`src/rtl/even_odd_pkg.sv`:
```
// even_odd_pkg: class encodings, default sizes and pointer-width helper for the even/odd scheduler
package even_odd_pkg;
    localparam logic CLS_EVEN = 1'b0;
    localparam logic CLS_ODD = 1'b1;
    localparam int DEF_DATA_W = 4;
    localparam int DEF_DEPTH = 4;
    localparam int DEF_CNT_W = 8;
    function automatic int clog2(input int v);
        int r;
        r = 0;
        for (int i = 0; i < 31; i++)
            if ((1 << i) < v) r = i + 1;
        return r;
    endfunction
endpackage

```
`src/rtl/parity_queue.sv`:
```
// parity_queue: DATA_W x DEPTH circular FIFO with wrap-bit pointers, no write-to-read bypass
module parity_queue
    import even_odd_pkg::*;
#(
    parameter int DATA_W = DEF_DATA_W,
    parameter int DEPTH = DEF_DEPTH
) (
    input  logic              clk,
    input  logic              rst_n,
    input  logic              push,
    input  logic              pop,
    input  logic [DATA_W-1:0] din,
    output logic [DATA_W-1:0] dout,
    output logic              full,
    output logic              empty
);
    localparam int AW = clog2(DEPTH);
    logic [DATA_W-1:0] mem [DEPTH];
    logic [AW:0] wp, rp;
    assign full = (wp[AW] != rp[AW]) && (wp[AW-1:0] == rp[AW-1:0]);
    assign empty = wp == rp;
    assign dout = mem[rp[AW-1:0]];
    always_ff @(posedge clk or negedge rst_n) begin
        if (!rst_n) begin
            wp <= '0;
            rp <= '0;
        end else begin
            if (push) wp <= wp + 1'b1;
            if (pop) rp <= rp + 1'b1;
        end
    end
    always_ff @(posedge clk) begin
        if (push) mem[wp[AW-1:0]] <= din;
    end
endmodule

```
`src/rtl/even_odd_scheduler.sv`:
```
// even_odd_scheduler: splits samples by LSB into two queues and drains them round-robin
// through a registered output; acceptance counters exist only when EVEN_ODD_STATS_EN is defined
module even_odd_scheduler
    import even_odd_pkg::*;
#(
    parameter int DATA_W = DEF_DATA_W,
    parameter int DEPTH = DEF_DEPTH,
    parameter int CNT_W = DEF_CNT_W
) (
    input  logic              clk,
    input  logic              rst_n,
    input  logic              in_valid,
    output logic              in_ready,
    input  logic [DATA_W-1:0] in_data,
    output logic              out_valid,
    input  logic              out_ready,
    output logic [DATA_W-1:0] out_data,
    output logic              out_odd,
    output logic [CNT_W-1:0]  even_cnt,
    output logic [CNT_W-1:0]  odd_cnt,
    output logic              even_full,
    output logic              odd_full
);
    logic [DATA_W-1:0] e_dout, o_dout;
    logic e_empty, o_empty, push_e, push_o, pop_e, pop_o, load, any, sel, last_grant;
    assign in_ready = ~even_full & ~odd_full;
    assign push_e = in_valid & in_ready & (in_data[0] == CLS_EVEN);
    assign push_o = in_valid & in_ready & (in_data[0] == CLS_ODD);
    assign load = ~out_valid | out_ready;
    assign any = ~e_empty | ~o_empty;
    // on a tie the class not granted last time wins
    assign sel = (~e_empty & ~o_empty) ? ~last_grant : (o_empty ? CLS_EVEN : CLS_ODD);
    assign pop_e = load & any & (sel == CLS_EVEN);
    assign pop_o = load & any & (sel == CLS_ODD);
    parity_queue #(.DATA_W(DATA_W), .DEPTH(DEPTH)) u_even (
        .clk(clk), .rst_n(rst_n), .push(push_e), .pop(pop_e), .din(in_data),
        .dout(e_dout), .full(even_full), .empty(e_empty)
    );
    parity_queue #(.DATA_W(DATA_W), .DEPTH(DEPTH)) u_odd (
        .clk(clk), .rst_n(rst_n), .push(push_o), .pop(pop_o), .din(in_data),
        .dout(o_dout), .full(odd_full), .empty(o_empty)
    );
    always_ff @(posedge clk or negedge rst_n) begin
        if (!rst_n) begin
            out_valid <= 1'b0;
            out_data <= '0;
            out_odd <= 1'b0;
            last_grant <= CLS_ODD;
        end else if (load) begin
            out_valid <= any;
            if (any) begin
                out_data <= sel ? o_dout : e_dout;
                out_odd <= sel;
                last_grant <= sel;
            end
        end
    end
`ifdef EVEN_ODD_STATS_EN
    always_ff @(posedge clk or negedge rst_n) begin
        if (!rst_n) begin
            even_cnt <= '0;
            odd_cnt <= '0;
        end else begin
            if (push_e && even_cnt != '1) even_cnt <= even_cnt + 1'b1;
            if (push_o && odd_cnt != '1) odd_cnt <= odd_cnt + 1'b1;
        end
    end
`else
    assign even_cnt = '0;
    assign odd_cnt = '0;
`endif
endmodule

```
`config.mk`:
```
export PLATFORM = ihp-sg13g2
export DESIGN_NAME = even_odd_scheduler
export DESIGN_NICKNAME = d
export VERILOG_FILES = /design/src/rtl/even_odd_pkg.sv /design/src/rtl/parity_queue.sv /design/src/rtl/even_odd_scheduler.sv
export SDC_FILE = /design/constraint.sdc
export NUM_CORES = 1
export LEC_CHECK = 0
export BUFFER_PORTS_ARGS = -buffer_cell sg13g2_buf_1
export CORE_MARGIN = 35
export CORE_UTILIZATION = 55
export DETAILED_ROUTE_END_ITERATION = 6
export GPL_TIMING_DRIVEN = 0
export PLACE_DENSITY = 0.79
export SKIP_LAST_GASP = 1
export SLEW_MARGIN = 20
export SYNTH_ARGS = -nofsm -noshare
export SYNTH_HDL_FRONTEND = slang
export SYNTH_SLANG_ARGS = --single-unit
```
`constraint.sdc`:
```
create_clock -name clk -period 1.75 [get_ports clk]
set_clock_uncertainty 0.1 [all_clocks]
set_input_delay 0.35 -clock clk [delete_from_list [all_inputs] [get_ports clk]]
set_output_delay 0.35 -clock clk [all_outputs]
set_load 0.01 [all_outputs]
```
`ihp-sg13g2_excerpts/config.mk`:
```
# Excerpt of ihp-sg13g2/config.mk
# A value set with ?= is a default, which the design's own settings replace.
export DONT_USE_CELLS += \
sg13g2_lgcp_1 \
sg13g2_sighold \
sg13g2_slgcp_1 \
sg13g2_dfrbp_2
export CORE_MARGIN ?= 17.5
export PLACE_DENSITY ?= 0.65
export MIN_ROUTING_LAYER    ?= Metal2
export MAX_ROUTING_LAYER    ?= Metal5
```
`ihp-sg13g2_excerpts/tech.lef`:
```
# Excerpt of ihp-sg13g2/lef/sg13g2_tech.lef
LAYER Metal2
  TYPE ROUTING ;
  DIRECTION VERTICAL ;
  PITCH 0.48 ;
  WIDTH 0.20 ;
END Metal2
LAYER Metal3
  TYPE ROUTING ;
  DIRECTION HORIZONTAL ;
  PITCH 0.42 ;
  WIDTH 0.20 ;
END Metal3
LAYER Metal4
  TYPE ROUTING ;
  DIRECTION VERTICAL ;
  PITCH 0.48 ;
  WIDTH 0.20 ;
END Metal4
LAYER Metal5
  TYPE ROUTING ;
  DIRECTION HORIZONTAL ;
  PITCH 0.42 ;
  WIDTH 0.20 ;
END Metal5
# Excerpt of ihp-sg13g2/lef/sg13g2_stdcell.lef
SITE CoreSite
  CLASS CORE ;
  SIZE 0.48 BY 3.78 ;
END CoreSite
```
`ihp-sg13g2_excerpts/setRC.tcl`:
```
# Excerpt of ihp-sg13g2/setRC.tcl
# kohm/um and pF/um, for estimates until the routed wires are extracted.
set_layer_rc -layer Metal2 -resistance 2.53519E-03 -capacitance 1.69121E-04
set_layer_rc -layer Metal3 -resistance 1.54329E-03 -capacitance 1.82832E-04
set_layer_rc -layer Metal4 -resistance 6.31424E-04 -capacitance 1.66454E-04
set_layer_rc -layer Metal5 -resistance 6.84051E-04 -capacitance 8.57431E-05
set_wire_rc -signal -resistance 2.07259E-03 -capacitance 1.73072E-04
set_wire_rc -clock -resistance 2.48603E-03 -capacitance 1.44812E-04
```
`ihp-sg13g2_excerpts/cells.lib`:
```
/* Excerpt of the cell library that the flow read, with its values unchanged. Cells: for some kinds
   of gate, the type with the most instances after synthesis of run 1. Some cells of the worst setup
   path after layout of run 1 are included. Some of that path's arcs have their delay table, with
   only the index points near the path's slews and loads. Where several tables fit an arc's edges,
   the slowest sets its delay; tables that set no delay on this path are left out. Other cells,
   attributes and tables are omitted. */
/* ihp-sg13g2/lib/sg13g2_stdcell_typ_1p20V_25C.lib */
library (sg13g2_stdcell_typ_1p20V_25C) {
  delay_model : table_lookup;
  capacitive_load_unit (1,pf);
  leakage_power_unit : "1pW";
  time_unit : "1ns";
  voltage_unit : "1V";
  input_threshold_pct_fall : 50;
  input_threshold_pct_rise : 50;
  nom_temperature : 25;
  nom_voltage : 1.2;
  output_threshold_pct_fall : 50;
  output_threshold_pct_rise : 50;
  slew_lower_threshold_pct_fall : 20;
  slew_lower_threshold_pct_rise : 20;
  slew_upper_threshold_pct_fall : 80;
  slew_upper_threshold_pct_rise : 80;
  operating_conditions (sg13g2_stdcell_typ_1p20V_25C) {
    process : 1;
    temperature : 25;
    voltage : 1.2;
  }
  lu_table_template (TIMING_DELAY_7x7ds1) {
    variable_1 : input_net_transition;
    variable_2 : total_output_net_capacitance;
  }
  cell (sg13g2_buf_1) {
    area : 7.2576;
    cell_leakage_power : 110.317;
    pin (X) {
      direction : "output";
      function : "A";
    }
    pin (A) {
      direction : "input";
      capacitance : 0.00226339;
    }
  }
  cell (sg13g2_buf_8) {
    area : 23.5872;
    pin (X) {
      direction : "output";
      function : "A";
      timing () {
        related_pin : "A";
        timing_sense : positive_unate;
        timing_type : combinational;
        cell_rise (TIMING_DELAY_7x7ds1) {
          index_1 ("0.0186, 0.0966, 0.174");
          index_2 ("0.001, 0.1872, 0.312");
          values ( \
            "0.0558704, 0.128711, 0.172578", \
            "0.0936785, 0.167695, 0.211413", \
            "0.118276, 0.194256, 0.23788" \
          );
        }
      }
    }
    pin (A) {
      direction : "input";
      capacitance : 0.00856578;
    }
  }
  cell (sg13g2_dfrbpq_1) {
    area : 48.9888;
    cell_leakage_power : 510.516;
    pin (Q) {
      direction : "output";
      function : "IQ";
      timing () {
        related_pin : "CLK";
        timing_sense : non_unate;
        timing_type : rising_edge;
        cell_rise (TIMING_DELAY_7x7ds1) {
          index_1 ("0.0186, 0.0966, 0.174");
          index_2 ("0.001, 0.0234");
          values ( \
            "0.156312, 0.221556", \
            "0.193883, 0.259702", \
            "0.219552, 0.28525" \
          );
        }
      }
    }
    pin (CLK) {
      direction : "input";
      capacitance : 0.00276968;
    }
    pin (D) {
      direction : "input";
      capacitance : 0.00141962;
    }
    pin (RESET_B) {
      direction : "input";
      capacitance : 0.00508666;
    }
    ff (IQ,IQN) {
      clear : "RESET_B'";
      clocked_on : "CLK";
      next_state : "D";
    }
  }
  cell (sg13g2_mux2_1) {
    area : 18.144;
    cell_leakage_power : 246.339;
    pin (X) {
      direction : "output";
      function : "(!S*A0)+(S*A1)";
      timing () {
        related_pin : "S";
        timing_sense : negative_unate;
        timing_type : combinational;
        when : "(A0 * !A1)";
        cell_rise (TIMING_DELAY_7x7ds1) {
          index_1 ("0.0966, 0.174, 0.3294");
          index_2 ("0.001, 0.0234");
          values ( \
            "0.148863, 0.218209", \
            "0.169573, 0.238893", \
            "0.198968, 0.268352" \
          );
        }
      }
    }
    pin (A0) {
      direction : "input";
      capacitance : 0.00278055;
    }
    pin (A1) {
      direction : "input";
      capacitance : 0.00288461;
    }
    pin (S) {
      direction : "input";
      capacitance : 0.00505031;
    }
  }
  cell (sg13g2_nand3b_1) {
    area : 12.7008;
    pin (Y) {
      direction : "output";
      function : "!(!A_N*B*C)";
      timing () {
        related_pin : "B";
        timing_sense : negative_unate;
        timing_type : combinational;
        cell_fall (TIMING_DELAY_7x7ds1) {
          index_1 ("0.0966, 0.174, 0.3294");
          index_2 ("0.0234, 0.039");
          values ( \
            "0.225939, 0.319727", \
            "0.25704, 0.352557", \
            "0.31072, 0.413477" \
          );
        }
      }
    }
    pin (A_N) {
      direction : "input";
      capacitance : 0.00222256;
    }
    pin (B) {
      direction : "input";
      capacitance : 0.00297309;
    }
    pin (C) {
      direction : "input";
      capacitance : 0.00298984;
    }
  }
  cell (sg13g2_nor3_2) {
    area : 16.3296;
    pin (Y) {
      direction : "output";
      function : "!(A+B+C)";
      timing () {
        related_pin : "A";
        timing_sense : negative_unate;
        timing_type : combinational;
        cell_rise (TIMING_DELAY_7x7ds1) {
          index_1 ("0.0186, 0.0966");
          index_2 ("0.001, 0.0468");
          values ( \
            "0.0698204, 0.274513", \
            "0.0948904, 0.301871" \
          );
        }
      }
    }
    pin (A) {
      direction : "input";
      capacitance : 0.00575969;
    }
    pin (B) {
      direction : "input";
      capacitance : 0.0057518;
    }
    pin (C) {
      direction : "input";
      capacitance : 0.00557185;
    }
  }
  cell (sg13g2_xor2_1) {
    area : 14.5152;
    pin (X) {
      direction : "output";
      function : "(A^B)";
      timing () {
        related_pin : "A";
        timing_sense : positive_unate;
        timing_type : combinational;
        when : "!B";
        cell_rise (TIMING_DELAY_7x7ds1) {
          index_1 ("0.0186, 0.0966, 0.174");
          index_2 ("0.001, 0.0234");
          values ( \
            "0.0718354, 0.20564", \
            "0.108702, 0.241829", \
            "0.133612, 0.266107" \
          );
        }
      }
    }
    pin (A) {
      direction : "input";
      capacitance : 0.00574527;
    }
    pin (B) {
      direction : "input";
      capacitance : 0.00513561;
    }
  }
}
```
# Cells and area after synthesis of run 1, for the excerpt's cell types
# cell_type n total_area_um2
set synth_cells_by_type {}
lappend synth_cells_by_type {dfrbpq_1 51 2498.4}
lappend synth_cells_by_type {mux2_1 24 435.5}
lappend synth_cells_by_type {buf_1 17 123.4}
lappend synth_cells_by_type {xor2_1 8 116.1}
lappend synth_cells_by_type {nand3b_1 4 50.8}
lappend synth_cells_by_type {nor3_2 3 49.0}
lappend synth_cells_by_type {buf_8 2 47.2}
lappend synth_cells_by_type {{other types (24)} 79 1103.0}
lappend synth_cells_by_type {total 188 4423.4}

# Slew, load and delay along the final worst setup path of run 1
# Loads are pin plus wire capacitance. Wire resistance can move a delay away from a plain table lookup.
dict set report layout_launch {
  path_kind {register -> register}
  launch_clk_at_ns 0.2243
}
# cell_type arc edge_in_out wire_delay_in_ns input_transition_ns load_cap_pF arc_delay_ns
set layout_path_arcs {}
lappend layout_path_arcs {dfrbpq_1 CLK->Q rise->rise 0.0000 0.0464 0.0092 0.1936}
lappend layout_path_arcs {buf_8 A->X rise->rise 0.0000 0.0469 0.0085 0.0726}
lappend layout_path_arcs {buf_2 A->X rise->rise 0.0001 0.0193 0.0783 0.1701}
lappend layout_path_arcs {xor2_1 A->X rise->rise 0.0003 0.1650 0.0108 0.1884}
lappend layout_path_arcs {nor3_2 C->Y rise->fall 0.0001 0.1217 0.0168 0.0764}
lappend layout_path_arcs {nor3_2 A->Y fall->rise 0.0002 0.0649 0.0316 0.2219}
lappend layout_path_arcs {nand3b_1 B->Y rise->fall 0.0008 0.2262 0.0303 0.3180}
lappend layout_path_arcs {mux2_1 S->X fall->rise 0.0005 0.2803 0.0036 0.1978}
dict set report layout_capture {
  t_arrival_ns 1.6650
  required_time_ns 1.7614
  setup_slack_ns 0.0964
}

==> flow_metrics.tcl, run 1 <==
set metrics [dict create \
    drtIter0Drc 48 \
    wl_mm 6.77 \
    grt_pass1_vias 1563 \
    endpoint "u_odd.mem[1][3]" \
    detail-route-antenna-nets 0 \
    crit_path_start "u_even.rp[0]" \
    finalPower_mw 4.40 \
    fin_util 0.682 \
    num_vias 1458 \
    cts_made_buffers 9 \
    syn_inst 188 \
    finalSetupViolations 0 \
    maxCapViolCount 0 \
    power.leakage_nw 179 \
    tightestPinTransition_ps 357 \
    min_period_ps 1650 \
    wl_per_cell_um 25.3 \
    cts-root-buf "buf_4" \
    worst_r2r_path_depth 7 \
    synth_area_um2 4420 \
    reg2reg_to "u_odd.mem[1][3]" \
    core_um2 7420 \
    clock_sinks 51 \
    nets 273 \
    seq_area_frac_synth 0.565 \
    endpoint_kind "register" \
    tns_ps 0 \
    numPortBuffers 16 \
    grt_pass1_wl_mm 10.5 \
    rrSetupSlack_ps 100 \
    cts_hold_repair.buffers 0 \
    place_congestion 0.518 \
    pwr_density_cell_nw_per_um2 868 \
    fin_cells 268 \
    cp.required_ps 1760 \
    grt_max_degree 9 \
    clockBufferDepth 2 \
    via_per_inst 5.44 \
    ir_drop_uv 5210 \
    ys_types 31 \
    avgSynthCellArea_um2 23.5 \
    die-height_um 160 \
    place_area_um2 4900 \
    cp-start-kind "register" \
    grt_antenna_before_repair 0 \
    clkTransAtPathRegs_ps 50 \
    dieArea_um2 25500 \
    r2r-start "u_even.rp[0]" \
    cp_max_fo 8 \
    clk_latency_ps 230 \
    tritoncts "built" \
    fin_area_um2 5060 \
    gr-usage-all-layers 0.0372 \
    antennaDiodeCount 0 \
    post-route-period-util 0.945 \
    drive_above_1_share 0.0858 \
    hp-class "register to register" \
    drv_fanout 0 \
    dieWidth_um 160 \
    status "finished, final reports clean" \
    area_growth_pct 14.4 \
    path_class "register to register" \
    hpwl_mm 5.27 \
    hold_viol_final 0 \
    fillerInstances 330 \
    rows 22 \
    yosysWarnings 1 \
    tapCellCount 0 \
    slew-limit-headroom 0.857 \
    h-tree-depth 3 \
    io_pins 33 \
    firstDrtPassIters 4 \
    dp.cells 254 \
    ys_ff_latch 51 \
    start_util 0.596 \
    grt-ovfl-total 0 \
    rsz0062_at_grt "no" \
    drc 0 \
    slew_violations 0 \
    fmax_mhz 605 \
    crit_arrival_ps 1660 \
]
==> through the flow <==
step	hold WS [ps]	setup WS [ps]
after global routing	198	7.55
after floorplan	154	433
after detailed placement	168	-21.7
final	177	96.4
after global placement	167	248
after CTS	184	74.6
==> state kept, by name (all words and copies together) (netlist names) <==
| register | count |
|---|---|
| out_valid | 1 |
| u_even.wp | 3 |
| u_odd.wp | 3 |
| out_data | 4 |
| u_even.mem | 16 |
| u_even.rp | 3 |
| u_odd.mem | 16 |
| u_odd.rp | 3 |
| last_grant | 1 |
| out_odd | 1 |
==> synthesized netlist by cell type (all sizes together) <==
master	instances	area, µm²
a21o	2	25.4
a221oi	2	29.0
a22oi	4	43.4
and2	3	27.2
and3	1	12.7
and4	2	29.0
buf	26	318
dfrbpq	51	2500
inv	3	16.3
mux2	24	435
mux4	8	305
nand2	13	94.3
nand2b	3	27.2
nand3	3	27.2
nand3b	4	50.8
nand4	2	21.8
nor2	4	32.7
nor2b	4	36.3
nor3	3	49.0
o21ai	1	9.07
or2	2	18.1
or3	1	12.7
tiehi	1	7.26
tielo	1	7.26
xnor2	12	174
xor2	8	116
==> cell usage in the layout, fill, tap and decap left out, drive strengths merged <==
cell type	synthesis	routed
a21o	2	2
a221oi	2	2
a22oi	4	4
and2	3	3
and3	1	1
and4	2	2
buf	26	55
dfrbpq	51	51
inv	3	8
mux2	24	24
mux4	8	8
nand2	13	13
nand2b	3	3
nand3	3	3
nand3b	4	4
nand4	2	2
nor2	4	4
nor2b	4	4
nor3	3	3
o21ai	1	1
or2	2	2
or3	1	1
tiehi	1	32
tielo	1	16
xnor2	12	12
xor2	8	8
==> cell type report <==
type	count	area [µm²]	share of cell area
Buffer	26	318	0.0627
Sequential cell	51	2500	0.494
Clock buffer	9	131	0.0258
Inverter	3	16.3	0.00323
Multi-Input combinational cell	106	1580	0.311
Timing Repair Buffer	20	147	0.0290
Tie cell	48	348	0.0688
Clock inverter	5	27.2	0.00538
==> power by group <==
group / switching [mW] / internal (mW)
registers: 0.191 / 2.29
clock network: 0.245 / 0.198
logic: 0.621 / 0.848
==> timing repair <==
item,in CTS,in global routing
resized for setup,1,0
setup endpoints to repair,10,0
setup buffers,0,0
hold endpoints to repair,0,0
==> cells by family (layout without fill, tap and decap cells) <==
family,after synthesis,count (layout),synth area share
buffers and inverters,29,63,0.0755
DFF,51,51,0.565
AOI/OAI and AO/OA,9,9,0.0242
other,2,48,0.00328
and+or+nand+nor,45,45,0.0993
muxes,32,32,0.167
xor gates and xnor gates,20,20,0.0656
==> how the worst min path moves through the flow <==
stage,from,end,slack (ps),cells past startpoint
finish,u_even.mem[1][0],u_even.mem[1][0],180,1
global route,u_even.mem[1][0],u_even.mem[1][0],200,1
CTS,u_even.mem[1][0],u_even.mem[1][0],180,1
detailed placement,u_even.mem[1][0],u_even.mem[1][0],170,1
global placement,u_even.mem[1][0],u_even.mem[1][0],170,1
floorplan,u_even.mem[1][0],u_even.mem[1][0],150,1
==> routing by layer <==
| metal | routed length (µm) | global-route usage | vias up |
|---|---|---|---|
| Metal5 | 0 | 0 | - |
| Metal4 | 107 | 0 | 0 |
| Metal3 | 3470 | 0.0688 | 19 |
| Metal2 | 3190 | 0.0810 | 649 |
| Metal1 | - | - | 790 |
==> critical path, cell delays in order (launching register included) <==
cell and delay [ps]:
dfrbpq_1 190, buf_8 70, buf_2 170, xor2_1 190
nor3_2 80, nor3_2 220, nand3b_1 320, mux2_1 200
Note: power is estimated with default switching activity, not from simulation.
==> inputs of run 2 (changes only) <==
Settings changed: PLACE_DENSITY 0.79 to 0.9.
==> run 2 against run 1 <==
Compared with the run above:
- die area unchanged
- register-to-register slack improved by 50 ps
- global-route usage rose by 0.14 points
- critical path depth fell by 1
- clock power increased by 0.9%
- first-iteration DRC count up 88%
- core utilization is 0.17 points higher
- worst setup slack gained 40 ps
- highest routed layer is now Metal5
==> flow_metrics.tcl, run 2 (synthesis gave the netlist of run 1 again) <==
set metrics [dict create \
    slew-limit-headroom 0.850 \
    tapCellCount 0 \
    maxCapViolCount 0 \
    clk_latency_ps 230 \
    slew_violations 0 \
    post-route-period-util 0.922 \
    final_cell_mix "dfrbpq_1 (51), buf_1 (37), tiehi (32)" \
    r2r-start "u_even.rp[0]" \
    drc 0 \
    num_vias 1408 \
    io_pins 33 \
    tightestPinTransition_ps 375 \
    p_int_mw 3.35 \
    nets 274 \
    grt_max_degree 9 \
    hp-class "register to register" \
    final_common_cell "dfrbpq_1" \
    cts_hold_repair.buffers 0 \
    grt_pass1_wl_mm 10.7 \
    endpoint_kind "output pin" \
    grt_pass1_vias 1489 \
    h-tree-depth 3 \
    wl_mm 7.14 \
    gr-usage-all-layers 0.0386 \
    dieArea_um2 25500 \
    min_period_ps 1610 \
    cp.buffers_inverters 3 \
    numPortBuffers 16 \
    max_stage_delay_ps 190 \
    worst_slack_ps 136 \
    hold_path_end "u_even.mem[1][0]" \
    p_seq_frac 0.563 \
    finalSetupViolations 0 \
    hpwl_mm 5.60 \
    drtIter0Drc 90 \
    critPathTopFamily "buffers and inverters" \
    rsz0062_at_grt "no" \
    rows 22 \
    cp_max_fo 8 \
    clock_sinks 51 \
    pwr_density_cell_nw_per_um2 873 \
    firstDrtPassIters 4 \
    path_cells "buf_8 > buf_4 > xor2_1 > nor3_2 > nor2_2 > buf_1" \
    status "finished, final reports clean" \
    drive_above_1_share 0.0855 \
    ir_drop_uv 4830 \
    die-height_um 160 \
    via_per_inst 5.23 \
    hold_depth 1 \
    crit_arrival_ps 1160 \
    rrSetupSlack_ps 150 \
    clock_power_share 0.101 \
    worst_r2r_path_depth 7 \
    hold_viol_final 0 \
    combPwrFrac 0.336 \
    reg2reg_to "u_even.mem[1][1]" \
    pre_cts_slack_ps -73.2 \
    p_switching_mw 1.08 \
    area_growth_pct 14.7 \
    fmax_mhz 620 \
    cts_made_buffers 9 \
    detail-route-antenna-nets 0 \
    tritoncts "built" \
    cp-start-kind "register" \
    critPathSlowestCell "dfrbpq_1" \
    clkTransAtPathRegs_ps 50 \
    wl_per_cell_um 26.5 \
    grt-ovfl-total 0 \
    start_util 0.596 \
    path_class "register to output pin" \
    clockBufferDepth 2 \
    grt_antenna_before_repair 0 \
    dieWidth_um 160 \
    antennaDiodeCount 0 \
    place_congestion 0.494 \
    core_um2 7420 \
    swShare 0.244 \
    cts-root-buf "buf_4" \
    drv_fanout 0 \
    finalPower_mw 4.43 \
    hp-start "u_even.mem[1][0]" \
    fin_util 0.684 \
    cp.required_ps 1300 \
    power.leakage_nw 177 \
]
## run 2: cell types whose count changed in the layout (fill, tap and decap cells not counted)
cell   delta
buf_1     +1
buf_2     -1
buf_4     +1
## run 2: area by class of cell
class | count | area [µm²]
buffer | 26 | 318
clock buffer | 9 | 131
clock inverter | 5 | 27.2
fill | 341 | 2350
inverter | 3 | 16.3
multi-input combinational | 106 | 1580
sequential | 51 | 2500
tie | 48 | 348
timing repair buffer | 21 | 160
## run 2: timing repair
action,in CTS,in global routing
resized for setup,1,1
pin swaps,0,1
setup buffers,0,1
setup endpoints to repair,14,10
## run 2: worst max-delay path by stage
stage	start	to	slack (ps)	depth (start not counted)
global route	u_even.rp[0]	in_ready	30	6
global placement	u_odd.rp[0]	u_odd.mem[1][2]	280	6
finish	u_even.rp[0]	in_ready	140	6
detailed placement	u_even.rp[0]	u_odd.mem[1][2]	-70	7
floorplan	u_odd.rp[0]	u_odd.mem[3][1]	430	7
CTS	u_even.rp[0]	in_ready	40	6
## run 2: stage by stage
| stage | cells | TNS (ps) | area, µm² | hold slack [ps] |
|---|---|---|---|---|
| floorplan | 234 | 0 | 4760 | 154 |
| global placement | 250 | 0 | 4870 | 165 |
| detailed placement | 254 | -485 | 4900 | 166 |
| CTS | 268 | 0 | 5060 | 181 |
| global route | 269 | 0 | 5070 | 187 |
| finish | 269 | 0 | 5070 | 176 |
## run 2: per-layer routing
layer   wire length (µm)  track usage
Metal3              2920       0.0598
Metal5                 2            0
Metal4               181      0.00205
Metal2              4030       0.0967
## run 2: power groups by stage
stage,clock network [mW],registers (mW),logic (mW)
3_3_place_gp,0,2.50,1.43
3_5_place_dp,0,2.52,1.49
6_report,0.447,2.49,1.49
5_1_grt,0.503,2.53,1.62
2_1_floorplan,0,2.47,1.19
4_1_cts,0.455,2.50,1.49
==> inputs of run 3 (changes only) <==
Settings changed: CORE_UTILIZATION 55 to 30, PLACE_DENSITY 0.9 to 0.58, REMOVE_ABC_BUFFERS set to 1.
==> run 3 against run 2 <==
Compared with the run above:
- core utilization fell by 34 points
- maximum frequency fell by 0.96%
- register-to-register slack improved by 20 ps
- worst setup slack got worse by 16 ps
- via count fell by 2.1%
- worst hold slack barely moved
- critical path depth fell by 2
- design area fell by 5.4%
- count of clock-buffer cells in the layout did not move
- sequential power rose by 3%
- routed wire length fell by 1.3%
- final cell count fell by 7.8%
- highest routed layer is now Metal4
==> flow_metrics.tcl, run 3 (synthesis gave the netlist of run 1 again) <==
set metrics [dict create \
    grt_pass1_vias 1514 \
    path_class "register to output pin" \
    dieWidth_um 191 \
    numPortBuffers 16 \
    worst_slack_ps 120 \
    dieArea_um2 36600 \
    clkTransAtPathRegs_ps 50 \
    detail-route-antenna-nets 0 \
    p_switching_mw 1.04 \
    post-route-period-util 0.931 \
    cp_max_fo 7 \
    min_period_ps 1630 \
    die-height_um 191 \
    swShare 0.245 \
    combPwrFrac 0.290 \
    tapCellCount 0 \
    nets 253 \
    hpwl_mm 5.42 \
    io_pins 33 \
    p_int_mw 3.20 \
    clock_sinks 51 \
    clock_power_share 0.106 \
    place_congestion 0.477 \
    power.leakage_nw 603 \
    cts-root-buf "buf_4" \
    pre_cts_slack_ps -86.0 \
    ir_drop_uv 7210 \
    hold_viol_final 0 \
    cts_hold_repair.buffers 0 \
    maxCapViolCount 0 \
    path_cells "xor2_1 > nor3_2 > nor2_2 > buf_1" \
    multi_input_area_um2 1580 \
    wl_per_cell_um 28.4 \
    cp.required_ps 1300 \
    clk_latency_ps 240 \
    clockBufferDepth 2 \
    tritoncts "built" \
    drv_fanout 0 \
    max_stage_delay_ps 310 \
    layout.area.seq_um2 2500 \
    via_per_inst 5.56 \
    start_util 0.312 \
    hp-class "register to register" \
    h-tree-depth 3 \
    rows 31 \
    gr-usage-all-layers 0.0271 \
    fmax_mhz 614 \
    grt_max_degree 9 \
    tightestPinTransition_ps 343 \
    pwr_density_cell_nw_per_um2 884 \
    crit_arrival_ps 1180 \
    firstDrtPassIters 4 \
    drtIter0Drc 28 \
    antennaDiodeCount 0 \
    status "finished, final reports clean" \
    slew-limit-headroom 0.863 \
    num_vias 1378 \
    fillerInstances 915 \
    grt_pass1_wl_mm 10.5 \
    final_cell_mix "dfrbpq_1 (50), tiehi (32), mux2_1 (24)" \
    drive_above_1_share 0.0685 \
    core_um2 14200 \
    endpoint_kind "output pin" \
    drc 0 \
    cts_made_buffers 9 \
    final_common_cell "dfrbpq_1" \
    finalSetupViolations 0 \
    rsz0062_at_grt "no" \
    fin_cells 248 \
    slew_violations 0 \
    grt_antenna_before_repair 0 \
    wl_mm 7.04 \
    critPathSlowestCell "dfrbpq_1" \
    dp.cells 228 \
    p_seq_frac 0.604 \
    grt-ovfl-total 0 \
    cp-start-kind "register" \
    area_growth_pct 8.49 \
]
[run 3: cell count changes in the layout (fill, tap and decap cells not counted)]
cell,before,now
buf_8,2,0
dfrbpq_1,51,50
buf_4,12,10
buf_1,37,23
dfrbpq_2,0,1
buf_16,2,0
buf_2,3,2
[run 3: power by group through the flow]
stage / Combinational (mW) / Clock [mW] / Sequential, mW
2_1_floorplan: 0.920 / 0 / 2.54
3_3_place_gp: 1.16 / 0 / 2.61
3_5_place_dp: 1.21 / 0 / 2.59
4_1_cts: 1.25 / 0.469 / 2.57
5_1_grt: 1.35 / 0.505 / 2.61
6_report: 1.23 / 0.449 / 2.56
[run 3: cell type report]
| class | instances | share of cell area |
|---|---|---|
| Multi-Input combinational cell | 106 | 0.329 |
| Sequential cell | 51 | 0.521 |
| Clock inverter | 5 | 0.00567 |
| Clock buffer | 9 | 0.0272 |
| Timing Repair Buffer | 26 | 0.0416 |
| Inverter | 3 | 0.00340 |
| Tie cell | 48 | 0.0726 |
[run 3: metrics by stage]
step | instance area (µm²) | total power [mW] | TNS (ps) | utilization | hold WS [ps]
3_3_place_gp | 4560 | 3.77 | -79.2 | 0.321 | 164
2_1_floorplan | 4440 | 3.46 | 0 | - | 154
6_report | 4800 | 4.24 | 0 | 0.339 | 176
5_1_grt | 4800 | 4.47 | 0 | 0.339 | 190
4_1_cts | 4780 | 4.29 | 0 | 0.337 | 180
3_5_place_dp | 4580 | 3.80 | -329 | 0.323 | 167
[run 3: worst paths after layout]
check	cells after the start	slack (ps)	to	from
worst max-delay path	4	120	in_ready	u_even.rp[1]
worst min-delay path	1	180	u_even.mem[0][0]	u_even.mem[0][0]
worst max register to register	5	170	u_odd.mem[2][1]	u_even.rp[1]
worst min register to register	1	180	u_even.mem[0][0]	u_even.mem[0][0]
max in group asynchronous	3	930	u_even.wp[1]	rst_n
min in group asynchronous	2	440	u_odd.wp[1]	rst_n
[run 3: metal layers]
layer   track usage  up-vias  wire (µm)
Metal5            0        -          0
Metal4            0        0         72
Metal2       0.0597      617       3490
Metal3       0.0494        8       3480
Metal1            -      753          -
[run 3: what timing repair did]
item	4_1_cts	5_1_grt
gates resized for setup	0	1
setup buffers	5	1
pin swaps	2	1
endpoints found under the hold margin	0	0
endpoints found under the setup margin	10	6
[run 3: critical path, delay by kind of cell (launching register included)]
kind | cells | cell delay [ps]
AND/OR/NAND/NOR | 2 | 260
flip-flops | 1 | 310
XOR/XNOR | 1 | 230
buffers and inverters | 1 | 140
